[config.mk]
export PLATFORM = ihp-sg13g2
export DESIGN_NAME = fetch_unit
export DESIGN_NICKNAME = d
export VERILOG_FILES = /design/src/rtl/fetch_unit.sv
export SDC_FILE = /design/constraint.sdc
export NUM_CORES = 1
export LEC_CHECK = 0
export CAP_MARGIN = 20
export CORE_UTILIZATION = 55
export CTS_BUF_LIST = sg13g2_buf_8
export DETAILED_ROUTE_END_ITERATION = 12
export DONT_BUFFER_PORTS = 1
export PLACE_DENSITY = 0.75
export SLEW_MARGIN = 5
export SYNTH_ARGS = -nofsm -noshare
export SYNTH_HDL_FRONTEND = slang
export SYNTH_SLANG_ARGS = --single-unit
[constraint.sdc]
create_clock -name clk -period 1.2 [get_ports clk]
set_input_delay 0.18 -clock clk [delete_from_list [all_inputs] [get_ports clk]]
set_output_delay 0.18 -clock clk [all_outputs]
set_load 0.02 [all_outputs]
[src/rtl/fetch_unit.sv]
// Instruction fetch front end: one outstanding imem read, a single held instruction
// for decode, and redirects that can land in any state while discarding stale responses.
module fetch_unit #(
  parameter logic [31:0] RESET_PC = 32'h0000_0000
) (
  input  logic        clk,
  input  logic        rst,
  output logic        imem_req,
  output logic [31:0] imem_addr,
  input  logic        imem_gnt,
  input  logic        imem_rvalid,
  input  logic [31:0] imem_rdata,
  output logic        instr_valid,
  input  logic        instr_ready,
  output logic [31:0] instr,
  output logic [31:0] pc,
  output logic [6:0]  op,
  output logic [2:0]  funct3,
  output logic        funct7,
  input  logic        PCSrc,
  input  logic [31:0] pc_target
);

  localparam logic [31:0] NOP = 32'h0000_0013;

  typedef enum logic [1:0] {FETCH, WAIT, HOLD} state_t;

  state_t      state;
  logic [31:0] pc_reg;
  logic        drop;

  function automatic logic [31:0] word_align(input logic [31:0] a);
    return a & 32'hFFFF_FFFC;
  endfunction

  always_ff @(posedge clk) begin
    if (rst) begin
      state  <= FETCH;
      pc_reg <= word_align(RESET_PC);
      instr  <= NOP;
      drop   <= 1'b0;
    end else begin
      case (state)
        FETCH: begin
          // A response still owed to an abandoned grant may arrive here; it only clears drop.
          if (imem_rvalid) drop <= 1'b0;
          if (PCSrc) begin
            pc_reg <= word_align(pc_target);
            if (imem_gnt) drop <= 1'b1;
          end else if (imem_gnt) begin
            state <= WAIT;
          end
        end
        WAIT: begin
          if (PCSrc) begin
            pc_reg <= word_align(pc_target);
            if (imem_rvalid) begin
              state <= FETCH;
              drop  <= 1'b0;
            end else begin
              drop  <= 1'b1;
            end
          end else if (imem_rvalid) begin
            if (drop) begin
              drop  <= 1'b0;
              state <= FETCH;
            end else begin
              instr <= imem_rdata;
              state <= HOLD;
            end
          end
        end
        HOLD: begin
          // Redirect outranks consumption so the target wins over pc+4.
          if (PCSrc) begin
            pc_reg <= word_align(pc_target);
            state  <= FETCH;
          end else if (instr_ready) begin
            pc_reg <= pc_reg + 32'd4;
            state  <= FETCH;
          end
        end
        default: state <= FETCH;
      endcase
    end
  end

  assign imem_req    = (state == FETCH) && !rst;
  assign imem_addr   = pc_reg;
  assign instr_valid = (state == HOLD) && !rst;
  assign pc          = pc_reg;
  assign op          = instr[6:0];
  assign funct3      = instr[14:12];
  assign funct7      = instr[30];

endmodule

Word level (Yosys, flattened, before mapping)
Index checks and enable logic that the tools add are counted.
Word-level totals
  output and inout bits: 109
  logic and storage cells: 43
  input bits: 70
  bits in registers: 67
Cells by class
  bitwise gates (word level): 2
  equal/unequal tests: 7
  muxes and demuxes: 19
  add/subtract/negate cells: 1
  reduce and logical (&&, ||, !) cells: 10
Operators by type and width (number)
  two-way mux 32 bit: 3
  case mux 32 bit (2 select lines): 1
  adder 32 x 3 -> 32 bit, second input constant: 1
  two-way mux 2 bit: 8
  AND reduction 4 bit: 2
  != test 2 bit, second input constant: 3
  case mux 2 bit (3 select lines): 1
  two-way mux 1 bit: 5
  nonzero test 2 bit: 2
  != test 3 bit, second input constant: 1
  AND reduction 3 bit: 1
  == test 2 x 1 -> 1 bit, second input constant: 1
  == test 2 bit, second input constant: 1
  logical AND 1 bit: 2
  logical NOT 2 bit: 1
  != test 2 x 1 -> 1 bit, second input constant: 1
  inverter 1 bit: 2
  case mux 1 bit (2 select lines): 1
  OR reduction 2 bit: 1
  logical NOT 1 bit: 1

Depth between registers and ports, before layout
Gate-level depths: netlist (run 1).
  depth after elaboration: 4
  mapped depth: 8
  mapped depth without buffers: 5

Worst setup path before layout (run 1)
Ideal clock, no wire load.
  kind: reg-to-reg
  start: reg pc_reg[3], in the netlist imem_addr[3]
  end: reg pc_reg[29], in the netlist imem_addr[29]
  library setup time: 125 ps
  data required time: 1075 ps
  clock period less this slack: 1353 ps
  data arrival time: 1228 ps
  path buffers: 2
  setup slack: -153 ps
  cell stages (with the launch flop): 8
  cell sequence: dfrbpq_1 > nand3_1 > buf_4 > nor4_2 > and4_1 > buf_8 > mux2_1 > a21oi_2
Between the ends
  word-level cells in the longest chain between the ends: 4
Ends and longest elaborated chain
  from (decl): RTL line 29  | logic [31:0] pc_reg;
  from (signal assigned): RTL line 39  | pc_reg <= word_align(RESET_PC);
  from (signal assigned): RTL line 48  | pc_reg <= word_align(pc_target);
  from (signal assigned): RTL line 56  | pc_reg <= word_align(pc_target);
  adder 32 x 3 -> 32 bit: RTL line 79  | pc_reg <= pc_reg + 32'd4;
  two-way mux 32 bit: RTL line 78  | end else if (instr_ready) begin
  two-way mux 32 bit: RTL line 75  | if (PCSrc) begin
  case mux 32 bit (2 select lines): RTL line 43  | case (state)
Every way passes these cells. The select of a mux whose other input is x is not followed.
A chain may end at the register's enable or synchronous reset.

Final worst setup path (run 1)
  start: reg pc_reg[11], in the netlist imem_addr[11]
  end: reg pc_reg[18], in the netlist imem_addr[18]
The elaborated chain is that of the path after synthesis.

==> results of run 1 <==
-- cell type report --
type                            count  area share, %
Multi-Input combinational cell    331          37.84
Timing Repair Buffer              110          11.70
Clock inverter                     15         0.9713
Sequential cell                    65          38.12
Clock buffer                       17          4.770
Inverter                           10         0.6475
Tie cell                           69          5.957
-- sequential cells by signal, indices dropped and copies added, names as in the netlist --
name	count
imem_addr	30
state	2
drop	1
instr	32
-- repair_timing --
item | CTS | global route
resized for setup | 10 | 20
pin swaps | 10 | 12
setup buffers | 5 | 5
setup endpoints to repair | 25 | 44
-- stage by stage --
stage          utilization, %  instances  total power [uW]  instance area (um2)  worst slack [ns]
6_report                68.27        617              5168                 8406          -0.03823
5_1_grt                 68.27        617              5360                 8406           -0.1264
3_3_place_gp            62.85        576              3439                 7738          -0.09740
4_1_cts                 67.27        612              5190                 8283          -0.05694
3_5_place_dp            62.85        576              3452                 7738           -0.1314
2_1_floorplan               -        557              3379                 7512          -0.09929
-- per-layer routing --
| metal | part of all wire, % | wire [um] |
|---|---|---|
| Metal2 | 54 | 8597 |
| Metal5 | 0 | 0 |
| Metal3 | 41 | 6616 |
| Metal4 | 5.1 | 821 |
-- Yosys cell counts (7+ instances only) --
cell	count	area (um2)
a21o_1	10	127.0
a21oi_1	49	444.5
a22oi_1	13	141.0
and3_1	11	139.7
buf_1	76	551.6
dfrbpq_1	65	3184
inv_1	10	54.43
mux2_1	10	181.4
nand2_1	92	667.7
nand2b_1	10	90.72
nand3_1	20	181.4
nand4_1	16	174.2
nor2_1	24	174.2
nor3_1	7	63.50
o21ai_1	36	326.6
-- kinds of logic after synthesis --
| group | after synthesis | synth area share [%] |
|---|---|---|
| AND/OR/NAND/NOR | 204 | 25.14 |
| buffers and inverters | 92 | 9.918 |
| flip-flops | 65 | 45.45 |
| AO/OA/AOI/OAI | 117 | 16.70 |
| other | 2 | 0.2072 |
| multiplexers | 10 | 2.590 |
-- critical path, stage by stage (launching register included) --
cell and delay (ns):
dfrbpq_2 0.18, nand4_1 0.10, buf_2 0.10, buf_1 0.08
nor4_2 0.19, and3_2 0.21, mux2_1 0.17, a21oi_1 0.08
-- worst paths after layout --
path	slack [ns]	depth (start not counted)	end	startpoint
max	-0.04	7	imem_addr[18]	imem_addr[11]
min	0.01	1	instr[8]	rst
max reg2reg	-0.04	7	imem_addr[18]	imem_addr[11]
min reg2reg	0.33	2	drop	drop
-- power breakdown --
part           internal [uW]  switching (uW)
sequential              3020            46.2
combinational            114             264
clock                   1070             656
total                   4200             966
==> out/results.ini, run 1 <==
[power_and_ir_drop]
vdd_drop_max_v=0.009215
power_per_cell_area_mw_per_mm2=614.8
p_leak_uw=0.2855

[finish]
most-common-layout-cells=nand2_1, buf_1, tiehi
areaGrowthSynthToFinish_pct=19.96
diodes=0
final_common_cell=nand2_1
drive_gt1_share_pct=13.29
multi_input_area_mm2=0.003181
seqCellArea_mm2=0.003204
final_nets=674
fill_cells=624

[yosys]
synthCells=490
synth-main-ff-cell=dfrbpq_1
syn-cell-area_mm2=0.007007
synth_cell_type_count=30
syn_avg_cell_area_um2=14.30
ys_warn_count=1
synth-seq-cells=65
ys_seq_area_share_pct=45.45

[clocking]
h-tree-depth=4
ctsHoldBuffers=0
cts.sink_count=65
path_clk_slew_ns=0.03
cts_tree=built
cts_root_buffer=buf_8
ctsLongestPathBuffers=2
clk_latency_ns=0.22
numCtsBuffers=17

[routing]
dr.pass1.iters=4
viasPerCell=6.002
drt-total-wl_um=16040
detail_route.wl_per_cell_um=25.99
dr_total_vias=3703
remaining_drc_errors=0
postRouteAntennaNets=0
drtIter0Drc=241

[timing]
maxSlewHeadroom_pct=85.68
tns_ns=-0.1401
finalWorstPathRequiredPeriod_ns=1.238
max_freq_mhz=807.6
setup_viol=8
hold_slack_ns=0.009595
min_period_over_period_pct=103.2
setup_slack_ns=-0.03823
hold_viol_final=0
worstMarginPinSlew_ns=0.3590
drv_fanout=1
drv_slew=0
skew_ns=0.004821
rsz0062_at_grt=yes

[global_route]
metal2_usage_pct=25.92
top_usage_layer=Metal2
grt_pass1_vias=3625
grt-ovfl-total=0
grt_pass1_wl_um=24510
grt_use_total_pct=9.965
antenna_found_initial=0
grt_max_degree=55
grtUsagemetal3_pct=14.81
grtUsagemetal4_pct=0.5074

[floorplan]
dieArea_mm2=0.02187
well_tap_count=0
start_util_pct=56.91
io_pins=179
rows=29
core_area_mm2=0.01231
fp.dieH_um=147.9
die_width_um=147.9

[worst_setup_path]
critPathMaxFanout=3
arrival_ns=1.34
worstPathRequired_ns=1.30
worstSetupPathType=reg -> reg
cp-end-kind=flop
critPathLaunchType=flop

[place]
routabilityCongestion=0.5107
dp_hpwl_um=12580
portBuffers=0

[hold_path]
hold_path.class=in -> reg

[outcome]
status=finished, violations left
violations=max-fanout violations, negative setup slack

[flow_run]
maxCapViolCount=0

Power figures use the tool's default switching activity.
==> inputs of run 2 (changes only) <==
--- a/config.mk
+++ b/config.mk
@@ -5,7 +5,8 @@
 export SDC_FILE = /design/constraint.sdc
 export NUM_CORES = 1
 export LEC_CHECK = 0
-export CAP_MARGIN = 20
+export ABC_AREA = 1
+export CAP_MARGIN = 25
 export CORE_UTILIZATION = 55
 export CTS_BUF_LIST = sg13g2_buf_8
 export DETAILED_ROUTE_END_ITERATION = 12
==> run 2 against run 1 <==
Net effect:
- the run still ends with max-fanout violations, negative setup slack unresolved
- sequential share of layout area is 1.8 points higher
- clock-buffer cell count unchanged
- global-route usage down 0.94 points
- maximum frequency fell by 44%
- utilization grew 0.94 points
- setup slack lost 0.95 ns
- worst hold slack gained 0.0069 ns
- total power rose by 3.5%
- die area is 4.8% lower
- first-iteration DRC count fell by 41%
- via count fell by 14%
- sequential power increased by 4%
==> out/results.ini, run 2 <==
[power_and_ir_drop]
power_per_cell_area_mw_per_mm2=669.9  ; +9.0%
cellInternalPower_uw=4299  ; +2.3%
seqPwrFrac_pct=59.5  ; +0.2 points
pwr-share-comb_pct=8.5  ; +1.2 points
power_frac_clock_pct=31.9  ; -1.4 points
p_leak_uw=0.2652  ; -7.1%
p_sw_share_pct=19.59  ; +0.89 points
vdd_drop_max_v=0.007857  ; -15%
p_switching_uw=1047  ; +8.4%

[yosys]
yosysTopAreaCell=dfrbpq_1
synth_top_cell_area_share_pct=48.47  ; +3.0 points
ys_warn_count=1  ; unchanged
synthCells=459  ; -6.3%
synth-main-ff-cell=dfrbpq_1
ys_seq_area_share_pct=48.47  ; +3.0 points
synthTopCellsByCount=buf_1, a21oi_1, o21ai_1
synth.top_cells.by_area=dfrbpq_1, a21oi_1, o21ai_1
syn-cell-area_mm2=0.006570  ; -6.2%
syn_avg_cell_area_um2=14.31  ; about the same
synth_cell_type_count=24  ; -20%
yosysMostFrequentCell=buf_1
synth-seq-cells=65  ; unchanged

[timing]
hold_viol_final=0  ; unchanged
finalWorstPathRequiredPeriod_ns=2.192  ; +0.9542 ns
min_period_over_period_pct=182.7  ; +80 points
worstMarginPinSlew_ns=0.3753  ; +0.01629 ns
rsz0062_at_grt=yes
drv_fanout=1  ; unchanged
maxSlewHeadroom_pct=85.03  ; -0.65 points
skew_ns=0.003614  ; -0.001207 ns
setup_viol=22  ; +14
drv_slew=0  ; unchanged
max_freq_mhz=456.1  ; -44%
hold_slack_ns=0.01645  ; +0.006855 ns
setup_slack_ns=-0.9925  ; -0.9542 ns

[finish]
drive_gt1_share_pct=11.07  ; -2.2 points
areaGrowthSynthToFinish_pct=21.49
diodes=0  ; unchanged
final_nets=644  ; -4.5%
largest-register=instr
design_area_mm2=0.007982  ; -5.1%
most-common-layout-cells=buf_1, inv_1, o21ai_1
largest_reg_flops=32  ; unchanged
finalNonFillerCells=587  ; -4.9%
seqCellArea_mm2=0.003190  ; -0.45%
final_common_cell=buf_1
utilization_pct=69.21  ; +0.94 points
fill_cells=557  ; -11%
multi_input_area_mm2=0.002580  ; -19%

[flow_run]
maxCapViolCount=0  ; unchanged

[outcome]
status=finished, violations left
violations=max-fanout violations, negative setup slack

[worst_setup_path]
r2r_end=imem_addr[27]
cp-end-kind=flop
crit_slowest_cell=dfrbpq_2
critPathLaunchType=flop
path_cells=nand3_1 > nor3_2 > nand4_1 > nor3_2 > nand4_1 > nor3_2 > nand4_1 > nor3_2 > nand4_1 > buf_2 > nor3_2 > buf_8 > buf_1 > xnor2_1 > a21o_1 > a21oi_1
critPathMaxFanout=8  ; +5
worstSetupPathType=reg -> reg
cp_common_cell=nor3_2
worstPathRequired_ns=1.30  ; about the same
rr_worst_depth=16  ; +9
arrival_ns=2.29  ; +0.95 ns
regToRegStartpoint=imem_addr[4]
reg2reg_slack_ns=-0.99  ; -0.95 ns
cpPeakStageDelay_ns=0.18  ; -0.03 ns

[hold_path]
holdPathEnd=imem_addr[20]
min_from=rst
min_path_cells=1  ; unchanged
hold_path.class=in -> reg

[floorplan]
io_pins=179  ; unchanged
dieArea_mm2=0.02082  ; -4.8%
well_tap_count=0  ; unchanged
die_width_um=144.3  ; -2.4%
core_area_mm2=0.01153  ; -6.3%
fp.dieH_um=144.3  ; -2.4%
start_util_pct=56.97  ; +0.058 points
rows=28  ; -3.4%

[global_route]
grt_pass1_wl_um=21230  ; -13%
grt_pass1_vias=3224  ; -11%
grt_max_degree=37  ; -33%
antenna_found_initial=0  ; unchanged
grt_use_total_pct=9.028  ; -0.94 points
grt-ovfl-total=0  ; unchanged

[routing]
dr_total_vias=3171  ; -14%
postRouteAntennaNets=0  ; unchanged
dr.pass1.iters=4  ; unchanged
remaining_drc_errors=0  ; unchanged
drtIter0Drc=141  ; -41%
detail_route.wl_per_cell_um=23.78  ; -8.5%
drt-total-wl_um=13960  ; -13%
viasPerCell=5.402  ; -10%

[clocking]
numCtsBuffers=17  ; unchanged
cts_root_buffer=buf_8
ctsLongestPathBuffers=2  ; unchanged
cts_tree=built
cts.sink_count=65  ; unchanged
clk_latency_ns=0.22  ; about the same
path_clk_slew_ns=0.03  ; about the same
h-tree-depth=4  ; unchanged

[place]
portBuffers=0  ; unchanged
dp_hpwl_um=11030  ; -12%
place_inst=539  ; -6.4%
place_ws_ns=-0.9563  ; -0.8249 ns
place_area_mm2=0.007239  ; -6.4%
routabilityCongestion=0.5391  ; +5.6%

-- run 2: through the flow --
stage / total power [uW] / TNS [ns]
5_1_grt: 5558 / -17.62
3_5_place_dp: 3646 / -11.80
4_1_cts: 5370 / -13.06
2_1_floorplan: 3549 / -14.32
3_3_place_gp: 3627 / -9.908
6_report: 5347 / -13.23
-- run 2: critical path, delay by kind of cell, from the launching register on --
| kind | cells | cell delay, ns |
|---|---|---|
| buffers and inverters | 3 | 0.30 |
| AOI/OAI and AO/OA | 2 | 0.17 |
| xor gates and xnor gates | 1 | 0.09 |
| and+or+nand+nor | 10 | 1.35 |
| DFF | 1 | 0.18 |
-- run 2: layer usage --
metal / vias to the layer above / global-route usage (%) / wire [um]
Metal4: 0 / 0.04382 / 297
Metal3: 60 / 13.84 / 5950
Metal2: 1411 / 23.42 / 7711
Metal1: 1700 / - / -
Metal5: - / 0 / 0
-- run 2: area by class of cell --
class | count | share of cell area [%]
sequential | 65 | 39.96
inverter | 58 | 4.046
multi-input combinational | 262 | 32.33
tie | 69 | 6.274
clock buffer | 17 | 5.024
timing repair buffer | 101 | 11.34
clock inverter | 15 | 1.023
-- run 2: logic make-up after synthesis --
kind of cell	share of synthesized area [%]
compound gates	24.47
buf+inv	12.87
simple gates	10.88
flops	48.47
xor+xnor	3.093
other cells	0.2209
-- run 2: worst max-delay path by stage --
| stage | start | to | cells past startpoint |
|---|---|---|---|
| after floorplan | imem_addr[3] | imem_addr[28] | 14 |
| after global placement | imem_addr[4] | imem_addr[28] | 16 |
| after detailed placement | imem_addr[4] | imem_addr[30] | 16 |
| after CTS | imem_addr[4] | imem_addr[28] | 16 |
| after global routing | imem_addr[4] | imem_addr[31] | 17 |
| final | imem_addr[4] | imem_addr[27] | 16 |
-- run 2: what timing repair did --
action                                  4_1_cts  5_1_grt
endpoints found under the setup margin       22       39
hold buffers                                  0        1
setup buffers                                10       29
hold endpoints to repair                      0        3
resized for setup                             8       23
pin swaps                                     0        9
-- run 2: power groups by stage --
stage	clock network (uW)	logic [uW]	registers, uW
after floorplan	0	321	3230
after global placement	0	421	3210
after detailed placement	0	436	3210
after CTS	1750	440	3180
after global routing	1860	510	3190
final	1710	457	3180
==> inputs of run 3 (changes only) <==
--- a/config.mk
+++ b/config.mk
@@ -11,7 +11,7 @@
 export CTS_BUF_LIST = sg13g2_buf_8
 export DETAILED_ROUTE_END_ITERATION = 12
 export DONT_BUFFER_PORTS = 1
-export PLACE_DENSITY = 0.75
+export PLACE_DENSITY = 0.72
 export SLEW_MARGIN = 5
 export SYNTH_ARGS = -nofsm -noshare
 export SYNTH_HDL_FRONTEND = slang
==> constraint.sdc (replaced) <==
create_clock -name clk -period 2.35 [get_ports clk]
set_input_delay 0.3525 -clock clk [delete_from_list [all_inputs] [get_ports clk]]
set_output_delay 0.3525 -clock clk [all_outputs]
set_load 0.02 [all_outputs]
==> run 3 against run 2 <==
Net effect:
- setup slack better by 1.1 ns
- largest power group unchanged
- clock skew down 0.0016 ns
- design area down 6.1%
- via count down 4.6%
- sequential power down 48%
- die area unchanged
- maximum frequency down 3.6%
- highest routed layer unchanged
- wire length down 5.2%
- the flow finishes with violations (max-fanout violations)
- worst hold slack better by 0.17 ns
- utilization down 4.2 points
==> out/results.ini, run 3 (synthesized netlist as in run 2, its figures left out) <==
[timing]
rsz0062_at_grt=yes
tns_ns=0  ; +13.23 ns
hold_slack_ns=0.1847  ; +0.1683 ns
maxSlewHeadroom_pct=85.29  ; +0.26 points
finalWorstPathRequiredPeriod_ns=2.274  ; +0.08160 ns
setup_viol=0  ; -100%
drv_fanout=1  ; unchanged
max_freq_mhz=439.7  ; -3.6%
skew_ns=0.002008  ; -0.001606 ns
min_period_over_period_pct=96.77  ; -86 points
worstMarginPinSlew_ns=0.3688  ; -0.006426 ns
hold_viol_final=0  ; unchanged
drv_slew=0  ; unchanged

[routing]
wl_metal3_um=5936  ; -0.24%
detail_route.wl_per_cell_um=24.19  ; +1.7%
postRouteAntennaNets=0  ; unchanged
drtIter0Drc=133  ; -5.7%
wl_metal4_um=137  ; -54%
drt-total-wl_um=13230  ; -5.2%
dr.pass1.iters=4  ; unchanged
viasPerCell=5.528  ; +2.3%
remaining_drc_errors=0  ; unchanged
dr_total_vias=3024  ; -4.6%
metal2Wirelength_um=7158  ; -7.2%

[worst_setup_path]
critPathTopFamily=simple AND/OR/NAND/NOR gates
crit_slowest_cell=dfrbpq_2
cpPeakStageDelay_ns=0.18  ; about the same
crit_buf_inv=10  ; +7
worstSetupPathType=reg -> reg
worstPathRequired_ns=2.45  ; +1.15 ns
critPathLaunchType=flop
cp-end-kind=flop
critPathMaxFanout=3  ; -5
cp_common_cell=buf_1
path_cells=nand3_1 > nor3_2 > nand4_1 > nor3_2 > nand4_1 > nor3_2 > nand4_1 > buf_2 > buf_1 > buf_1 > buf_1 > buf_1 > buf_1 > buf_1 > buf_1 > buf_1 > buf_2 > o21ai_1 > nand2b_1 > a21o_1 > a21oi_1
arrival_ns=2.37  ; +0.08 ns

[finish]
utilization_pct=65.01  ; -4.2 points
design_area_mm2=0.007497  ; -6.1%
largest-register=instr
diodes=0  ; unchanged
largest_reg_flops=32  ; unchanged
most-common-layout-cells=inv_1, o21ai_1, a21oi_1
areaGrowthSynthToFinish_pct=14.11
drive_gt1_share_pct=6.216  ; -4.9 points
final_common_cell=inv_1
final_nets=604  ; -6.2%

[global_route]
grt_pass1_vias=3085  ; -4.3%
grt_max_degree=37  ; unchanged
grt-ovfl-total=0  ; unchanged
antenna_found_initial=0  ; unchanged
grt_pass1_wl_um=20360  ; -4.1%
grt_use_total_pct=8.579  ; -0.45 points

[clocking]
numCtsBuffers=17  ; unchanged
cts.sink_count=65  ; unchanged
clk_latency_ns=0.22  ; about the same
ctsHoldBuffers=0  ; unchanged
path_clk_slew_ns=0.03  ; about the same
cts_tree=built
ctsLongestPathBuffers=2  ; unchanged
cts_root_buffer=buf_8
h-tree-depth=4  ; unchanged

[floorplan]
well_tap_count=0  ; unchanged
rows=28  ; unchanged
die_width_um=144.3  ; unchanged
core_area_mm2=0.01153  ; unchanged
io_pins=179  ; unchanged
start_util_pct=56.97  ; unchanged
dieArea_mm2=0.02082  ; unchanged
fp.dieH_um=144.3  ; unchanged

[flow_run]
maxCapViolCount=0  ; unchanged

[place]
routabilityCongestion=0.5416  ; +0.46%
dp_hpwl_um=10420  ; -5.5%
portBuffers=0  ; unchanged
place_area_mm2=0.006877  ; -5.0%

[power_and_ir_drop]
vdd_drop_max_v=0.004820  ; -39%
power_per_cell_area_mw_per_mm2=360.6  ; -46%
p_leak_uw=0.2800  ; +5.6%

[outcome]
violations=max-fanout violations
status=finished, violations left

[hold_path]
hold_path.class=in -> reg

==> run 3: metal layers <==
| metal | global-route usage [%] | share of wire (%) |
|---|---|---|
| Metal3 | 14.00 | 45 |
| Metal5 | 0 | 0 |
| Metal2 | 21.10 | 54 |
| Metal4 | 0.06573 | 1.0 |
==> run 3: report_power, final <==
part           total [uW]  internal, uW  switching, uW
Clock                 874           544            329
Combinational         173          57.4            115
Sequential           1660          1570           82.8
==> run 3: final cells by class <==
| type | count | area (um2) |
|---|---|---|
| multi-input combinational | 262 | 2542 |
| timing repair buffer | 61 | 466.3 |
| fill | 623 | 4035 |
| clock inverter | 15 | 81.65 |
| sequential | 65 | 3190 |
| clock buffer | 17 | 401.0 |
| inverter | 58 | 315.7 |
| tie | 69 | 500.8 |
==> run 3: worst paths after layout <==
kind,startpoint,to,slack (ns),depth (start not counted)
setup reg to reg,imem_addr[4],imem_addr[21],0.08,21
hold reg to reg,imem_addr[6],imem_addr[6],0.33,2
setup / recovery,imem_addr[4],imem_addr[21],0.08,21
hold / removal,rst,state[1],0.18,1
==> run 3: worst register-to-register path: stages, from the launching register on <==
cell      delay [ns]
dfrbpq_2        0.18
nand3_1         0.12
nor3_2          0.12
nand4_1         0.18
nor3_2          0.12
nand4_1         0.16
nor3_2          0.11
nand4_1         0.11
buf_2           0.12
buf_1           0.07
buf_1           0.06
buf_1           0.06
buf_1           0.07
buf_1           0.07
buf_1           0.07
buf_1           0.07
buf_1           0.07
buf_2           0.08
o21ai_1         0.08
nand2b_1        0.08
a21o_1          0.11
a21oi_1         0.06
==> run 3: timing repair <==
action,4_1_cts,5_1_grt
pin swaps,1,1
setup endpoints to repair,2,6
setup buffers,2,13
resized for setup,0,5
==> run 3: stage by stage <==
| stage | instances | power, uW | setup WS [ns] |
|---|---|---|---|
| CTS | 535 | 2723 | 0.04724 |
| global placement | 501 | 1835 | 0.05899 |
| finish | 547 | 2704 | 0.07593 |
| floorplan | 526 | 1812 | -0.08070 |
| detailed placement | 501 | 1841 | -0.02020 |
| global route | 547 | 2805 | -0.1709 |
